==> config.mk <==
export PLATFORM = asap7
export DESIGN_NAME = cbd_sample_ctrl
export DESIGN_NICKNAME = d
export VERILOG_FILES = /design/src/rtl/kyber_pkg.sv /design/src/rtl/cbd_coef_unit.sv /design/src/rtl/cbd_sample_ctrl.sv
export SDC_FILE = /design/constraint.sdc
export NUM_CORES = 1
export LEC_CHECK = 0
export ABC_AREA = 1
export BUFFER_PORTS_ARGS = -buffer_cell BUFx2_ASAP7_75t_R
export CAP_MARGIN = 10
export CORE_MARGIN = 1.2
export CORE_UTILIZATION = 40
export CORNER = TC
export DETAILED_ROUTE_END_ITERATION = 16
export HOLD_SLACK_MARGIN = 6.0
export PLACE_DENSITY = 0.64
export SYNTH_ARGS = -nofsm -noshare
export SYNTH_HDL_FRONTEND = slang
export SYNTH_SLANG_ARGS = --single-unit
==> constraint.sdc <==
# times in ps, capacitances in fF
create_clock -name clk -period 792 [get_ports clk]
set_input_delay 158.4 -clock clk [delete_from_list [all_inputs] [get_ports clk]]
set_output_delay 158.4 -clock clk [all_outputs]
set_load 0.5 [all_outputs]
==> src/rtl/kyber_pkg.sv <==
// kyber_pkg: shared Kyber constants, coefficient type and CBD sequencer states
package kyber_pkg;
    localparam int KYBER_N    = 256;
    localparam int KYBER_Q    = 3329;
    localparam int KYBER_ETA1 = 2;
    localparam int CBD_BYTES  = 64 * KYBER_ETA1;
    typedef logic [11:0] coef_t;
    typedef enum logic [2:0] {IDLE, REQ, STREAM, NEXT, DONE} cbd_state_e;
endpackage

==> src/rtl/cbd_coef_unit.sv <==
// cbd_coef_unit: nibble -> eta=2 CBD coefficient; CBD_MODQ_EN selects mod-Q output, else two's complement
module cbd_coef_unit #(
    parameter int Q      = 3329,
    parameter int COEF_W = 12
) (
    input  logic [3:0]        nib_i,
    output logic [COEF_W-1:0] coef_o
);
`ifdef CBD_MODQ_EN
    localparam bit MODQ = 1'b1;
`else
    localparam bit MODQ = 1'b0;
`endif
    logic [1:0]        pos, neg;
    logic [2:0]        c;
    logic [COEF_W-1:0] se;
    // Centered binomial difference, sign-extended, optionally folded into [0,Q-1]
    always_comb begin
        pos    = {1'b0, nib_i[0]} + {1'b0, nib_i[1]};
        neg    = {1'b0, nib_i[2]} + {1'b0, nib_i[3]};
        c      = {1'b0, pos} - {1'b0, neg};
        se     = {{(COEF_W-3){c[2]}}, c};
        coef_o = (MODQ && c[2]) ? se + COEF_W'(Q) : se;
    end
endmodule

==> src/rtl/cbd_sample_ctrl.sv <==
// cbd_sample_ctrl: PRF-driven eta=2 CBD sampler writing 256 coeffs per poly; option macro CBD_MODQ_EN
module cbd_sample_ctrl
    import kyber_pkg::*;
#(
    parameter int MAX_POLY = 6,
    parameter int Q        = KYBER_Q,
    parameter int COEF_W   = 12
) (
    input  logic                          clk,
    input  logic                          rst_n,
    input  logic                          start_i,
    input  logic [7:0]                    nonce_base_i,
    input  logic [$clog2(MAX_POLY+1)-1:0] num_poly_i,
    output logic                          busy_o,
    output logic                          done_o,
    output logic                          prf_req_o,
    output logic [7:0]                    prf_nonce_o,
    input  logic                          prf_ack_i,
    input  logic                          byte_valid_i,
    input  logic [7:0]                    byte_data_i,
    output logic                          byte_ready_o,
    output logic                          coef_we_o,
    output logic [$clog2(MAX_POLY)-1:0]   coef_poly_o,
    output logic [$clog2(KYBER_N)-1:0]    coef_addr_o,
    output logic [COEF_W-1:0]             coef_data_o
);
    localparam int NW = $clog2(MAX_POLY+1);
    localparam int PW = $clog2(MAX_POLY);
    localparam int AW = $clog2(KYBER_N);

    cbd_state_e        state_q, state_d;
    logic [NW-1:0]     num_q, num_d;
    logic [PW-1:0]     poly_q, poly_d, cpoly_q, cpoly_d;
    logic [7:0]        nonce_q, nonce_d, cnt_q, cnt_d;
    logic              hi_q, hi_d, we_q, we_d;
    logic [3:0]        nib_q, nib_d, nib;
    logic [AW-1:0]     addr_q, addr_d;
    logic [COEF_W-1:0] data_q, data_d, coef;
    logic              accept, last_poly;

    // One shared converter: high nibble comes from the latched byte, low nibble straight from the bus
    assign nib = hi_q ? nib_q : byte_data_i[3:0];

    cbd_coef_unit #(.Q(Q), .COEF_W(COEF_W)) u_coef (
        .nib_i  (nib),
        .coef_o (coef)
    );

    assign byte_ready_o = (state_q == STREAM) && !hi_q && (cnt_q < 8'(CBD_BYTES));
    assign accept       = byte_valid_i && byte_ready_o;
    assign last_poly    = 32'(poly_q) + 32'd1 == 32'(num_q);
    assign busy_o       = state_q != IDLE;
    assign done_o       = state_q == DONE;
    assign prf_req_o    = (state_q == REQ) && (num_q != '0);
    assign prf_nonce_o  = nonce_q;
    assign coef_we_o    = we_q;
    assign coef_poly_o  = cpoly_q;
    assign coef_addr_o  = addr_q;
    assign coef_data_o  = data_q;

    // Next-state and datapath: low coef on accept, high coef the following cycle
    always_comb begin
        state_d = state_q;
        num_d   = num_q;
        poly_d  = poly_q;
        nonce_d = nonce_q;
        cnt_d   = cnt_q;
        hi_d    = hi_q;
        nib_d   = nib_q;
        we_d    = 1'b0;
        cpoly_d = cpoly_q;
        addr_d  = addr_q;
        data_d  = data_q;
        case (state_q)
            IDLE: if (start_i) begin
                num_d   = num_poly_i;
                nonce_d = nonce_base_i;
                poly_d  = '0;
                cnt_d   = '0;
                state_d = REQ;
            end
            REQ: state_d = (num_q == '0) ? DONE : (prf_ack_i ? STREAM : REQ);
            STREAM: if (hi_q) begin
                we_d   = 1'b1;
                addr_d = addr_q | AW'(1);
                data_d = coef;
                hi_d   = 1'b0;
                cnt_d  = cnt_q + 8'd1;
                if (cnt_q == 8'(CBD_BYTES - 1)) state_d = last_poly ? DONE : NEXT;
            end else if (accept) begin
                we_d    = 1'b1;
                cpoly_d = poly_q;
                addr_d  = {cnt_q[AW-2:0], 1'b0};
                data_d  = coef;
                hi_d    = 1'b1;
                nib_d   = byte_data_i[7:4];
            end
            NEXT: begin
                poly_d  = poly_q + PW'(1);
                nonce_d = nonce_q + 8'd1;
                cnt_d   = '0;
                state_d = REQ;
            end
            DONE: state_d = IDLE;
            default: state_d = IDLE;
        endcase
    end

    // State and output registers, cleared asynchronously so a reset aborts a run at once
    always_ff @(posedge clk or negedge rst_n) begin
        if (!rst_n) begin
            state_q <= IDLE;
            num_q   <= '0;
            poly_q  <= '0;
            nonce_q <= '0;
            cnt_q   <= '0;
            hi_q    <= 1'b0;
            nib_q   <= '0;
            we_q    <= 1'b0;
            cpoly_q <= '0;
            addr_q  <= '0;
            data_q  <= '0;
        end else begin
            state_q <= state_d;
            num_q   <= num_d;
            poly_q  <= poly_d;
            nonce_q <= nonce_d;
            cnt_q   <= cnt_d;
            hi_q    <= hi_d;
            nib_q   <= nib_d;
            we_q    <= we_d;
            cpoly_q <= cpoly_d;
            addr_q  <= addr_d;
            data_q  <= data_d;
        end
    end
endmodule

* Yosys cells after proc, flatten, opt, wreduce, memory -nomap -nowiden
Index checks and enable logic that the tools add are counted.
** Cells by class
- $lt $le $gt $ge :: 1
- Shift-type cells :: 0
- Add/sub/neg operators :: 7
- Equal/unequal tests :: 9
- Multiply operators :: 0
- Div/mod/pow operators :: 0
- Bitwise gates (word level) :: 1
- Mux-type cells :: 23
- Reductions and logical operators :: 18
** Operators by type and width (count)
- $mux 12 :: 2
- $mux 8 :: 3
- $pmux 8 s3 :: 1
- $mux 3 :: 6
- $add 8x1->8 const B :: 2
- $pmux 8 s2 :: 1
- $pmux 3 s4 :: 1
- $reduce_and 3->1 :: 3
- $reduce_bool 3->1 :: 3
- $eq 8x7->1 const B :: 1
- $lt 8x8->1 const B :: 1
- $eq 3x2->1 const B :: 2
- $logic_not 3->1 :: 2
- $mux 1 :: 6
- $pmux 3 s2 :: 1
- $reduce_and 2->1 :: 3
- $add 1x1->2 :: 2
- $add 3x1->4 const B :: 1
- $eq 4x3->1 :: 1
- $logic_and 1x1->1 :: 4
- $mux 4 :: 1
- $ne 2x2->1 const B :: 2
- $reduce_bool 2->1 :: 2
- $add 3x1->3 const B :: 1
- other kinds (7) :: 7
** Word-level totals
- Output and inout bits :: 36
- Bits in latches :: 0
- Bits in read-only memories :: 0
- Word-level logic and storage cells :: 71
- Input bits :: 24
- Memories :: 0
- RAM bits :: 0
- Register bits after elaboration :: 54

* Depth between registers and ports, before layout
- Word-level depth :: 7
- Depth in mapped cells :: 9
- Mapped depth without buffers :: 8

* By module
A second synthesis with hierarchy kept.
** Second synthesis, totals
- Cell total of the unflattened synthesis :: 339
- Area total of the unflattened synthesis :: 45.562 µm²
** Modules (own cells, without submodules)
- cbd_sample_ctrl :: cells each 319, area an instance 43.915 µm², seq. area each 20.470 µm², times used 1
- cbd_coef_unit :: cells each 20, area an instance 1.648 µm², seq. area each 0.000 µm², times used 1

* Least setup slack after synthesis
Ideal clock, no wire load.
- Path kind :: input -> register
- Start point :: in byte_data_i[1]
- End point :: reg data_q[1], in the netlist coef_data_o[1]
- Library setup time :: 27.9 ps
- Cell stages on the path :: 6
- Required time :: 764.1 ps
- Arrival :: 325.3 ps
- Path buffers :: 0
- Setup slack :: 438.8 ps
- Cells stage by stage :: NOR2x1 > AO21x1 > FAx1 > NAND2x1 > XOR2x2 > OAI21x1
** On the way
- Word-level cells in the longest chain between the ends :: 5
** Ends and longest elaborated chain
- start: declaration :: line cbd_sample_ctrl.sv:20 : input logic [7:0] byte_data_i,
- $mux 4 * :: line cbd_sample_ctrl.sv:42 : assign nib = hi_q ? nib_q : byte_data_i[3:0];
- $add 1x1->2 * :: line cbd_coef_unit.sv:19 : pos = {1'b0, nib_i[0]} + {1'b0, nib_i[1]};
- $sub 2x2->3 * :: line cbd_coef_unit.sv:21 : c = {1'b0, pos} - {1'b0, neg};
- $mux 12 :: line cbd_sample_ctrl.sv:90 : end else if (accept) begin
- $mux 12 * :: line cbd_sample_ctrl.sv:83 : STREAM: if (hi_q) begin
- end signal: assignment :: line cbd_sample_ctrl.sv:134 : data_q <= data_d;
- end: declaration :: line cbd_sample_ctrl.sv:38 : logic [COEF_W-1:0] data_q, data_d, coef;
Mark *: on every way between the ends. The rest lies on a longest branch, timed or not. The select of a mux whose other input is x is not followed.
A chain may end at the register's enable or synchronous reset.

* Final worst setup path
- Start point :: reg state_q[0]
- End point :: out byte_ready_o
** On the way
- Word-level cells in the longest chain between the ends :: 3
** Ends and longest elaborated chain
- start: declaration :: line cbd_sample_ctrl.sv:31 : cbd_state_e state_q, state_d;
- start signal: assignment :: line cbd_sample_ctrl.sv:124 : state_q <= state_d;
- $eq 3x2->1 :: line cbd_sample_ctrl.sv:49 : assign byte_ready_o = (state_q == STREAM) && !hi_q && (cnt_q < 8'(CBD_BYTES));
- $logic_and 1x1->1 (2 in series) :: line cbd_sample_ctrl.sv:49
- end: declaration :: line cbd_sample_ctrl.sv:21 : output logic byte_ready_o,
Every way passes these cells.

==> reports/metrics.csv <==
metric;value;unit
synth_simple_gate_area_share;23.9;%
cts_resized;0;
cts_buffer_depth;2;
first_pass_iters;2;
comb_power_share;8.8;%
place_hpwl;529;µm
synth.avg_cell_area;0.134;µm²
wl_m2;310;µm
ctsHoldBuffers;0;
initial_core_util;40.9;%
ant_nets;0;
core;95.5;µm²
postCtsSetupBuffers;0;
slowest_delay;92;ps
swShare;32.6;%
drc_errors;0;
dieHeight;12.3;µm
wirelength;698;µm
critPathKind;reg -> out;
yosysSeqAreaShare;43.7;%
die_x;12.3;µm
final_cells;457;
period_needed;449;ps
critPathArrivalTime;290;ps
rsz0062_at_grt;false;
synth-seq-cells;45;
grt_pass1_wl;1.15;mm
dr_wl_m4;63;µm
tightest_slew;198;ps
die_area;151;µm²
internal-power;57.2;µW
min_path_type;reg -> reg;
clk_pin_slew;45;ps
reg2reg_slack;423;ps
grt_max_degree;46;
drive_gt1_share;27.0;%
vdd_drop_max;0.690;mV
crit_path_start_kind;flip-flop;
power.switching;27.7;µW
clock_latency;58;ps
diodes;0;
cap_violations;0;
finalClockSkew;6.60;ps
slew_headroom;38.1;%
rows;36;
ys_types;30;
drt_iter0_markers;67;
synth_compound_area_share;19.5;%
wire_per_inst;1.53;µm
synth-adder-area-share;0.523;%
hold_violations;0;
synth_warnings;1;
seqPwrFrac;50.1;%
h-tree-depth;2;
first_global_vias;2476;
end_kind;output pin;
crit_chain;NAND2x2 -> NOR2x2 -> NAND2x2 -> NOR2x2 -> BUFx2;
io_buffers;59;
cts_sinks;45;
num_io_pins;60;
fin_tns_setup;0;ps
place_inst;449;
cp_slowest_cell;DFFASRHQNx1;
outcome;complete, no violations;
wl_m3;299;µm
synth_area;39.1;µm²
required;634;ps
p_leak;38.4;nW
multi_input_area;18.3;µm²
synth_cells;291;
cts-root-buf;BUFx2;
synth_xor_area_share;2.87;%
final_cell_mix;BUFx2 (64), INVx1 (48), DFFASRHQNx1 (45), TIEHIx1 (45), NOR2x1 (32);
via_count;2659;
final-seq-area;17.1;µm²
finalSetupViolations;0;
fill_cells;542;
final_common_cell;BUFx2;
vias_per_cell;5.82;
final_nets;409;
period_share;56.7;%
syn_to_final_growth;19.4;%
clkPwrFrac;41.1;%
path_max_fanout;9;
gp_congestion;0.532;
cts_made_buffers;5;
cts_tree;built;
slew_viol_final;0;
track_usage;5.76;%
grt_overflow;0;
power_density;1820;nW/µm²
clock.fmax;2230;MHz
synth_comb_area_leader;simple AND/OR/NAND/NOR gates;
[final timing paths]
| kind | from | to | cells after the start |
|---|---|---|---|
| worst max-delay path | state_q[0] | byte_ready_o | 5 |
| worst min register to register | cnt_q[7] | cnt_q[7] | 1 |
| max in group asynchronous | rst_n | prf_nonce_o[3] | 1 |
| min in group asynchronous | rst_n | coef_addr_o[4] | 1 |
| worst max register to register | hi_q | coef_data_o[1] | 7 |
| worst min-delay path | cnt_q[7] | cnt_q[7] | 1 |
[stage by stage]
stage          util (%)  total power [mW]  setup slack, ps  hold WS, ps  area (µm²)
2_1_floorplan         -            0.0482              439         54.7        41.0
3_3_place_gp       48.1            0.0517              405         56.6        45.9
3_5_place_dp       48.1            0.0517              404         58.0        45.9
4_1_cts            48.8            0.0857              343         55.1        46.6
5_1_grt            48.8            0.0886              328         56.5        46.6
6_report           48.8            0.0850              343         54.6        46.6
[cell families (layout without fill, tap and decap cells)]
family / Yosys count / count (layout)
compound gates: 73 / 73
xor+xnor: 7 / 7
simple gates: 97 / 97
flops: 45 / 45
buf+inv: 67 / 117
fa+ha+maj: 1 / 1
other cells: 1 / 45
[Yosys cell counts]
cell	n	share of area, %
NOR2x1	32	7.2
OA21x2	9	2.4
XOR2x2	4	1.6
AOI22x1	1	0.37
NOR3x1	3	1.2
OR4x1	2	0.52
INVx1	48	5.4
BUFx2	14	2.6
OAI22x1	2	0.75
AO22x1	1	0.34
AND4x1	1	0.26
NOR2x2	2	0.75
XNOR2x2	3	1.2
NAND2x2	3	1.1
NAND3x1	4	1.6
AO21x1	25	5.6
AOI21x1	11	3.3
BUFx12f	1	0.67
INVx2	1	0.15
NAND2x1	30	6.7
TIEHIx1	1	0.11
DFFASRHQNx1	45	44
OAI21x1	14	4.2
FAx1	1	0.52
BUFx3	2	0.45
OR3x1	8	1.8
AO21x2	10	2.6
INVx3	1	0.19
AND3x1	8	1.8
AND2x2	4	0.90
[layout make-up]
type	instances	area share, %
Clock buffer	6	1.16
Clock inverter	2	0.344
Inverter	50	4.78
Multi-Input combinational cell	178	39.2
Sequential cell	45	36.6
Tap cell	72	4.50
Tie cell	45	4.22
Timing Repair Buffer	59	9.22
[worst max-delay path, delay by kind of cell, from the launching register on]
kind,cells,cell delay (ps)
DFF,1,92
and+or+nand+nor,4,113
buffers and inverters,1,25
[layer usage]
| metal | share of wire [%] | GRT usage (%) | vias up |
|---|---|---|---|
| M7 | 0 | 0 | - |
| M4 | 9.0 | 2.30 | 26 |
| M6 | 0 | 0 | 0 |
| M3 | 43 | 10.1 | 116 |
| M2 | 44 | 14.3 | 1468 |
| M1 | - | - | 1049 |
| M5 | 3.6 | 1.75 | 0 |
[power by group through the flow]
| stage | Clock [mW] | Sequential, mW | Combinational [mW] |
|---|---|---|---|
| 2_1_floorplan | 0 | 0.0443 | 0.00384 |
| 3_3_place_gp | 0 | 0.0443 | 0.00738 |
| 3_5_place_dp | 0 | 0.0443 | 0.00741 |
| 4_1_cts | 0.0357 | 0.0426 | 0.00743 |
| 5_1_grt | 0.0380 | 0.0426 | 0.00800 |
| 6_report | 0.0349 | 0.0426 | 0.00744 |
[sequential cells by signal, summed over array words and instances (netlist names)]
name         flops
cnt_q            8
coef_addr_o      8
prf_nonce_o      8
nib_q            4
coef_data_o      3
coef_poly_o      3
num_q            3
poly_q           3
state_q          3
coef_we_o        1
hi_q             1
Note: power is estimated with default switching activity, not from simulation.
